===== src/rtl/multi_pulse_gen.sv =====
// Multi-channel pulse sequencer: NCH timed pulses, a sync strobe and a block window,
// repeating at a programmable period. Shadow timing registers are applied at period boundaries.
module multi_pulse_gen #(
    parameter int NCH = 2,
    parameter int CW  = 32,
    parameter int AW  = 6
) (
    input  logic           clk,
    input  logic           reset,
    input  logic           cfg_we,
    input  logic [AW-1:0]  cfg_addr,
    input  logic [CW-1:0]  cfg_data,
    input  logic           start,
    input  logic           stop,
    output logic [NCH-1:0] pulse,
    output logic           sync,
    output logic           block,
    output logic           busy,
    output logic           done
);

    // IDLE: waiting for start; RUN: sequencing periods
    typedef enum logic {S_IDLE = 1'b0, S_RUN = 1'b1} state_t;

    state_t        r_state;
    state_t        w_state_nxt;

    logic [CW-1:0] r_sh_period, r_sh_sync_w, r_sh_guard, r_sh_repeat;
    logic [CW-1:0] r_sh_delay [NCH];
    logic [CW-1:0] r_sh_width [NCH];

    logic [CW-1:0] r_period, r_sync_w, r_guard, r_repeat, r_end;
    logic [CW-1:0] r_delay [NCH];
    logic [CW-1:0] r_width [NCH];

    logic [CW-1:0] r_cnt, r_idx;
    logic          r_stop_pend;

    logic [NCH-1:0] r_pulse;
    logic           r_sync, r_block, r_done;

    logic [CW-1:0]  w_sh_period;
    logic [CW:0]    w_sh_clip [NCH];
    logic [CW:0]    w_sh_end;
    logic [NCH-1:0] w_pulse;
    logic           w_run, w_per_end, w_finish, w_start_load, w_reload, w_load;

    assign w_run        = (r_state == S_RUN);
    assign w_per_end    = w_run && (r_cnt == r_period - CW'(1));
    assign w_finish     = r_stop_pend || ((r_repeat != '0) && (r_idx == r_repeat - CW'(1)));
    assign w_start_load = (r_state == S_IDLE) && start;
    assign w_reload     = w_per_end && !w_finish;
    assign w_load       = w_start_load || w_reload;

    assign w_sh_period  = (r_sh_period < CW'(2)) ? CW'(2) : r_sh_period;

    for (genvar g = 0; g < NCH; g++) begin : g_ch
        logic [CW:0] w_sh_sum;
        logic [CW:0] w_act_sum;
        assign w_sh_sum     = {1'b0, r_sh_delay[g]} + {1'b0, r_sh_width[g]};
        assign w_sh_clip[g] = (w_sh_sum > {1'b0, w_sh_period}) ? {1'b0, w_sh_period} : w_sh_sum;
        assign w_act_sum    = {1'b0, r_delay[g]} + {1'b0, r_width[g]};
        assign w_pulse[g]   = (r_cnt >= r_delay[g]) && ({1'b0, r_cnt} < w_act_sum);
    end

    // END is taken from the shadow set at the load edge, so it is valid from cnt=0 onward
    always_comb begin
        w_sh_end = '0;
        for (int k = 0; k < NCH; k++) begin
            if ((r_sh_width[k] != '0) && (w_sh_clip[k] > w_sh_end)) begin
                w_sh_end = w_sh_clip[k];
            end
        end
    end

    always_ff @(posedge clk or posedge reset) begin
        if (reset) begin
            r_state <= S_IDLE;
        end else begin
            r_state <= w_state_nxt;
        end
    end

    always_comb begin
        w_state_nxt = r_state;
        case (r_state)
            S_IDLE:  if (start) w_state_nxt = S_RUN;
            S_RUN:   if (w_per_end && w_finish) w_state_nxt = S_IDLE;
            default: w_state_nxt = S_IDLE;
        endcase
    end

    always_comb begin
        busy = (r_state == S_RUN);
    end

    always_ff @(posedge clk or posedge reset) begin
        if (reset) begin
            r_sh_period <= '0;
            r_sh_sync_w <= '0;
            r_sh_guard  <= '0;
            r_sh_repeat <= '0;
            for (int k = 0; k < NCH; k++) begin
                r_sh_delay[k] <= '0;
                r_sh_width[k] <= '0;
            end
        end else if (cfg_we) begin
            if (cfg_addr == AW'(0)) r_sh_period <= cfg_data;
            if (cfg_addr == AW'(1)) r_sh_sync_w <= cfg_data;
            if (cfg_addr == AW'(2)) r_sh_guard  <= cfg_data;
            if (cfg_addr == AW'(3)) r_sh_repeat <= cfg_data;
            for (int k = 0; k < NCH; k++) begin
                if (cfg_addr == AW'(4 + 2 * k)) r_sh_delay[k] <= cfg_data;
                if (cfg_addr == AW'(5 + 2 * k)) r_sh_width[k] <= cfg_data;
            end
        end
    end

    always_ff @(posedge clk or posedge reset) begin
        if (reset) begin
            r_period <= '0;
            r_sync_w <= '0;
            r_guard  <= '0;
            r_repeat <= '0;
            r_end    <= '0;
            for (int k = 0; k < NCH; k++) begin
                r_delay[k] <= '0;
                r_width[k] <= '0;
            end
        end else if (w_load) begin
            r_period <= w_sh_period;
            r_sync_w <= r_sh_sync_w;
            r_guard  <= r_sh_guard;
            r_repeat <= r_sh_repeat;
            r_end    <= w_sh_end[CW-1:0];
            for (int k = 0; k < NCH; k++) begin
                r_delay[k] <= r_sh_delay[k];
                r_width[k] <= r_sh_width[k];
            end
        end
    end

    always_ff @(posedge clk or posedge reset) begin
        if (reset) begin
            r_cnt       <= '0;
            r_idx       <= '0;
            r_stop_pend <= 1'b0;
        end else if (w_start_load) begin
            r_cnt       <= '0;
            r_idx       <= '0;
            r_stop_pend <= 1'b0;
        end else if (w_run) begin
            if (w_per_end) begin
                r_cnt <= '0;
                r_idx <= r_idx + CW'(1);
            end else begin
                r_cnt <= r_cnt + CW'(1);
            end
            if (stop) r_stop_pend <= 1'b1;
        end
    end

    always_ff @(posedge clk or posedge reset) begin
        if (reset) begin
            r_pulse <= '0;
            r_sync  <= 1'b0;
            r_block <= 1'b0;
            r_done  <= 1'b0;
        end else begin
            r_pulse <= w_run ? w_pulse : '0;
            r_sync  <= w_run && (r_cnt < r_sync_w);
            r_block <= w_run && ({2'b0, r_cnt} < ({2'b0, r_end} + {2'b0, r_guard}));
            r_done  <= w_per_end && w_finish;
        end
    end

    assign pulse = r_pulse;
    assign sync  = r_sync;
    assign block = r_block;
    assign done  = r_done;

endmodule


===== config.mk =====
export PLATFORM = ihp-sg13g2
export DESIGN_NAME = multi_pulse_gen
export DESIGN_NICKNAME = d
export VERILOG_FILES = /design/src/rtl/multi_pulse_gen.sv
export SDC_FILE = /design/constraint.sdc
export NUM_CORES = 2
export LEC_CHECK = 0
export BUFFER_PORTS_ARGS = -buffer_cell sg13g2_buf_2
export CORE_MARGIN = 30
export CORE_UTILIZATION = 60
export DETAILED_ROUTE_END_ITERATION = 7
export GPL_TIMING_DRIVEN = 0
export PLACE_DENSITY = 0.84
export RECOVER_POWER = 100
export SETUP_SLACK_MARGIN = 0.3
export SLEW_MARGIN = 20
export SYNTH_ARGS = -nofsm -noshare
export SYNTH_HDL_FRONTEND = slang
export SYNTH_SLANG_ARGS = --single-unit

===== constraint.sdc =====
create_clock -name clk -period 34.6 [get_ports clk]
set_input_delay 1.73 -clock clk [delete_from_list [all_inputs] [get_ports clk]]
set_output_delay 1.73 -clock clk [all_outputs]
set_load 0.01 [all_outputs]

After elaboration in Yosys (flattened, before gate mapping)

Index checks and enable logic that the tools add are counted.

Add/subtract/negate cells: 9
Order comparisons: 11
Eq/ne operators: 9
Mux-type cells: 18
Bitwise operators: 1
Reductions and logical operators: 31

Operator list:

| cell                                                                             | count |
|---|---|
| 32-bit two-way mux                                                               | 8 |
| 32-bit by 32-bit adder with 33-bit output                                        | 5 |
| 32-bit by 33-bit < comparator with 1-bit output                                  | 3 |
| 33-bit two-way mux                                                               | 3 |
| 32-bit nonzero test                                                              | 3 |
| 33-bit by 32-bit greater-than comparator with 1-bit output                       | 2 |
| 32-bit by 1-bit adder with 32-bit output, second input constant                  | 2 |
| 32-bit == test                                                                   | 2 |
| 32-bit >= comparator                                                             | 2 |
| 32-bit by 1-bit subtractor with 32-bit output, second input constant             | 2 |
| 33-bit by 1-bit greater-than comparator with 1-bit output, second input constant | 1 |
| 33-bit greater-than comparator                                                   | 1 |
| 32-bit by 2-bit < comparator with 1-bit output, second input constant            | 1 |
| 32-bit < comparator                                                              | 1 |
| 6-bit by 3-bit == test with 1-bit output, second input constant                  | 4 |
| 2-bit AND reduction                                                              | 10 |
| 6-bit by 2-bit == test with 1-bit output, second input constant                  | 2 |
| 1-bit logical AND                                                                | 11 |
| 6-bit by 1-bit == test with 1-bit output, second input constant                  | 1 |
| 6-bit zero test                                                                  | 1 |
| 2-bit nonzero test                                                               | 3 |
| 1-bit two-way mux                                                                | 5 |
| 1-bit logical OR                                                                 | 2 |
| 2-bit two-way mux                                                                | 1 |
| 3 further kinds                                                                  | 3 |

Bits in registers: 615
Input bits: 43
Output and inout bits: 6
Word-level logic and storage cells: 104

Logic depth before layout (Yosys ltp)

Word-level depth: 10
Mapped depth: 38
Gate-level depth less buffers: 24

Worst setup path before layout

OpenSTA, ideal clock, no wires.

Path kind: input-to-reg
Start point: input start
End point: register r_cnt[31]
Setup time: 122 ps
Arrival: 4467 ps
Data required time: 34478 ps
Slack: 30010 ps
Cell stages on the path: 22
Buffers on the path: 1
Path through: nor2_1 -> nor3_1 -> nand3_1 -> nor2_1 -> nand3_1 -> nor2_1 -> nand3_1 -> buf_1 -> nor3_1 -> nand3_1 -> nor2_1 -> nand3_1 -> nor2_1 -> nand3_1 -> nor2_1 -> nand3_1 -> nor2_1 -> nand3_1 -> nor2_1 -> nand3_1 -> xnor2_1 -> nor2_1

RTL lines:

| element                | line | RTL |
|---|---|---|
| start: declaration     | 13   | `input logic start,` |
| end signal: assignment | 157  | `r_cnt <= r_cnt + CW'(1);` |
| end: declaration       | 36   | `logic [CW-1:0] r_cnt, r_idx;` |

Final worst setup path

Start point: register r_sh_width[8] in the netlist's numbering
End point: register r_end[6]

Longest elaborated chain between the ends: 6
Elaborated cells between the ends (all ways): 7
Classes of those cells: 1 x add/sub; 2 x order compare; 2 x mux; 2 x reduce/logical

Ends and longest elaborated chain:

| element                                                    | line | RTL |
|---|---|---|
| start: declaration                                         | 30   | `logic [CW-1:0] r_sh_width [NCH];` |
| start signal: indexed assignment                           | 114  | `if (cfg_addr == AW'(5 + 2 * k)) r_sh_width[k] <= cfg_data;` |
| 32-bit by 32-bit adder with 33-bit output                  | 60   | `assign w_sh_sum = {1'b0, r_sh_delay[g]} + {1'b0, r_sh_width[g]};` |
| 33-bit by 32-bit greater-than comparator with 1-bit output | 61   | `assign w_sh_clip[g] = (w_sh_sum > {1'b0, w_sh_period}) ? {1'b0, w_sh_period} : w_sh_sum;` |
| 33-bit two-way mux                                         | 61   |  |
| 33-bit greater-than comparator                             | 70   | `if ((r_sh_width[k] != '0) && (w_sh_clip[k] > w_sh_end)) begin` |
| 1-bit logical AND                                          | 70   |  |
| 32-bit two-way mux (*)                                     | 70   |  |
| end signal: assignment                                     | 135  | `r_end <= w_sh_end[CW-1:0];` |
| end: declaration                                           | 32   | `logic [CW-1:0] r_period, r_sync_w, r_guard, r_repeat, r_end;` |

Mark *: on every way between the ends. The rest lies on a longest branch, timed or not.
A chain may end at the register's enable or synchronous reset.

==> impl_metrics.json <==
{
  "status": "complete, but fails checks",
  "violated_checks": "max-fanout violations",
  "syn-instance-count": 5845,
  "drt_drc_violations_left": 0,
  "rows": 99,
  "die-area_mm2": 0.191,
  "synth.mux.area_fraction_pct": 11.1,
  "critical-path-top-cell-by-count": "buf_1",
  "dr.first_iter.drc_count": 4500,
  "layout.area.seq_mm2": 0.0301,
  "max_cap_viol_count": 0,
  "p_sw_share_pct": 26.1,
  "worst_hold_startpoint": "r_sh_guard[3]",
  "post-synth-top-area-cell": "dfrbpq_1",
  "hold_path_stages": 1,
  "crit_buf_inv": 16,
  "largest_net_degree_at_the_start_of_global_routing": 17,
  "cts_max_path_buffers": 3,
  "syn-num-nets": 5888,
  "grt_usage_pct": 14.4,
  "synth_simple_gate_area_share_pct": 22.8,
  "finish.instance_area_mm2": 0.0917,
  "cts_tree": "done",
  "fraction_of_the_yosys_area_taken_by_sequential_cells_pct": 35.4,
  "worst_ep_required_time_ns": 34.83,
  "cell_internal_pwr_uw": 1670,
  "cp-startpoint": "r_sh_width[8]",
  "synth_area_leaders": "dfrbpq_1 (35%), mux2_1 (11%), xnor2_1 (5.0%)",
  "cts.repair_timing.setup_buffer_count": 0,
  "final.setup.tns_ns": 0,
  "min_period_over_period_pct": 21.3,
  "number_of_buffers_inserted_for_hold_repair_after_clock_tree_synthesis": 0,
  "area_of_combinational_cells_with_multiple_inputs_mm2": 0.0462,
  "root_buf_cell": "buf_16",
  "dr_wl_metal4_um": 27600,
  "timing.hold.worst_endpoint": "r_guard[3]",
  "power.density_cell_area_mw_per_mm2": 24.7,
  "cts_max_level": 4,
  "globalRoute.totalOverflow": 0,
  "post-route-worst-setup-slack_ns": 27.24,
  "dr.pass1.iters": 5,
  "share_of_power_burned_in_combinational_logic_pct": 25.8,
  "detail_route.wl_per_cell_um": 34.7,
  "postCtsResizedCells": 0,
  "core_area_mm2": 0.141,
  "headroom_to_the_max_slew_limit_pct": 77.5,
  "layout.filler_cells": 6822,
  "netlist.area_leader.share_pct": 35.4,
  "synth_top_flop_cell": "dfrbpq_1",
  "timing.clock.skew_ns": 0.0729,
  "timing.final.max_slew_violations": 0,
  "post_dp_cell_area_mm2": 0.0878,
  "num-nets-final": 6341,
  "worst_path_largest_cell_delay_ns": 0.41,
  "route.vias.total": 45900,
  "io_pins": 49,
  "fanout_violations": 1,
  "worstSetupEndpointType": "flip-flop",
  "synth_compound_gate_area_share_pct": 12.8,
  "final-hold-violation-count": 0,
  "critPathArrivalTime_ns": 7.59,
  "yosys.area_share.xor_xnor_pct": 7.60,
  "metal2Wirelength_um": 97500,
  "reg2reg_slack_ns": 27.24,
  "via_count_of_the_first_global_routing_pass": 42000,
  "min-delay-path-class": "reg -> reg",
  "relative_contribution_of_the_clock_network_to_total_power_pct": 27.9,
  "power.leakage_uw": 3.67,
  "place.detailed.hpwl_um": 174000,
  "syn2layout_area_growth_pct": 7.67,
  "regToRegStartpoint": "r_sh_width[8]",
  "ir_drop_v": 0.000587,
  "dieHeight_um": 437,
  "synth_area_per_cell_um2": 14.6,
  "detailroute.wirelength.metal3_um": 92000,
  "grt_pass1_wl_um": 320000,
  "antenna_left": 0,
  "critical_path.reg2reg.endpoint": "r_end[6]",
  "rsz0062_at_grt": "false",
  "clock_latency_ns": 0.39,
  "antenna_cells": 0,
  "start_util_pct": 60.5,
  "timing.critical_path.from_type": "flip-flop",
  "wl_um": 219000,
  "antenna_found_initial": 2,
  "tightest_slew_ns": 0.565,
  "viasPerCell": 7.29,
  "netlist_area_mm2": 0.0852,
  "cts_made_buffers": 94,
  "number_of_synthesized_register_bits": 615,
  "dominant_combinational_cell_family_by_area_after_synthesis": "simple AND/OR/NAND/NOR gates",
  "final.min_clock_period_ns": 7.36,
  "synth.distinct_cells": 39,
  "maximum_operating_frequency_ghz": 0.136,
  "chipWidth_um": 437,
  "dp.cells": 6202,
  "instances_no_fill": 6300,
  "timing.critical_path.slowest_stage_cell": "dlygate4sd3_1",
  "clkSlewWorstSetupHoldPaths_ns": 0.03,
  "highest_layer": "Metal5",
  "timing.critical_path.fanout_max": 8,
  "post_route_cells_drive_above_1_share_pct": 5.65,
  "layout.core_utilization_pct": 65.1,
  "routabilityCongestion": 0.549,
  "critPathTopFamily": "buffers and inverters",
  "port_buffers": 14,
  "worst_r2r_path_depth": 40,
  "finalSetupViolations": 0,
  "tritoncts_num_sinks": 615,
  "power_switching_uw": 591,
  "worst-setup-path-type": "reg -> reg",
  "tap_cells": 0,
  "ys.warnings.count": 1,
  "seq_power_share_pct": 46.2,
  "setup_slack_after_placement_ns": 28.35
}
layout by cell type, fill, tap and decap left out, drive strengths merged, types with 123 or more instances in the layout:
master / n
a21oi: 299
a221oi: 134
and2: 132
buf: 1299
dfrbpq: 615
inv: 207
mux2: 521
nand2: 478
nand3: 189
nand4: 123
nor2: 445
nor3: 177
o21ai: 427
xnor2: 296
xor2: 150
layout make-up:
| cell class | instances | share of cell area [%] |
|---|---|---|
| inverters | 206 | 1.23 |
| repair buffers | 357 | 2.84 |
| multi-input cells | 4177 | 50.3 |
| clock buffers | 97 | 4.80 |
| flip-flops and latches | 615 | 32.8 |
| clock inverters | 1 | 0.00593 |
| plain buffers | 847 | 7.95 |
synthesized netlist by cell type (9+ instances only):
library cell    n
nand3_1       189
buf_1         565
nand2_1       470
nor2b_1        81
or4_1          55
nor2_2          9
o21ai_1       427
a21o_1         91
nand4_1       123
a22oi_1       107
nor4_1        104
mux2_1        521
and3_1         46
nor3_1        171
a21oi_1       291
xor2_1        150
nor2_1        436
and2_1        132
xnor2_1       296
buf_8          33
nand3b_1       31
nand2b_1       84
buf_4          91
nor4_2         11
buf_2         157
or3_1          44
dfrbpq_1      615
or2_1         114
and4_1         34
inv_1         204
a221oi_1      134
worst register-to-register path: cells and delay by family, from the launching register on:
| family | cells | stage delay, ns |
|---|---|---|
| AND/OR/NAND/NOR | 13 | 2.02 |
| flip-flops | 1 | 0.17 |
| XOR/XNOR | 3 | 0.47 |
| AO/OA/AOI/OAI | 8 | 1.41 |
| buffers and inverters | 16 | 3.09 |
layer usage:
metal / global-route usage (%) / vias to the layer above
Metal1: - / 21300
Metal2: 34.1 / 21300
Metal3: 21.9 / 3190
Metal4: 2.93 / 165
Metal5: 0.235 / -
worst max path at each step:
stage | endpoint | slack, ns | depth (start not counted)
floorplan | block | 22.35 | 1
global placement | r_guard[5] | 18.47 | 2
detailed placement | r_end[6] | 28.35 | 41
CTS | r_end[6] | 28.28 | 41
global route | r_end[6] | 27.00 | 40
finish | r_end[6] | 27.24 | 40
through the flow:
step,total power (µW),hold WS [ns]
final,2260,0.252
after global placement,1620,0.276
after global routing,2320,0.105
after floorplan,1500,0.263
after CTS,2240,0.302
after detailed placement,1620,0.295
registers in the layout, indices dropped and copies added, names as in the netlist, 64 cells and up:
register    count
r_delay        64
r_sh_delay     64
r_sh_width     64
r_width        64
cells by family (layout without fill, tap and decap cells):
group,count (synthesis),after routing
flops,615,615
xor+xnor,446,446
compound gates,1058,1058
simple gates,2152,2152
buf+inv,1053,1508
mux,521,521
power by group through the flow:
stage          registers (µW)  clock network, µW  logic [µW]
2_1_floorplan            1080                  0         414
3_3_place_gp             1100                  0         525
3_5_place_dp             1050                  0         562
4_1_cts                  1050                625         566
5_1_grt                  1050                652         621
6_report                 1050                633         585
No activity file was read; power rests on OpenSTA's default activity.
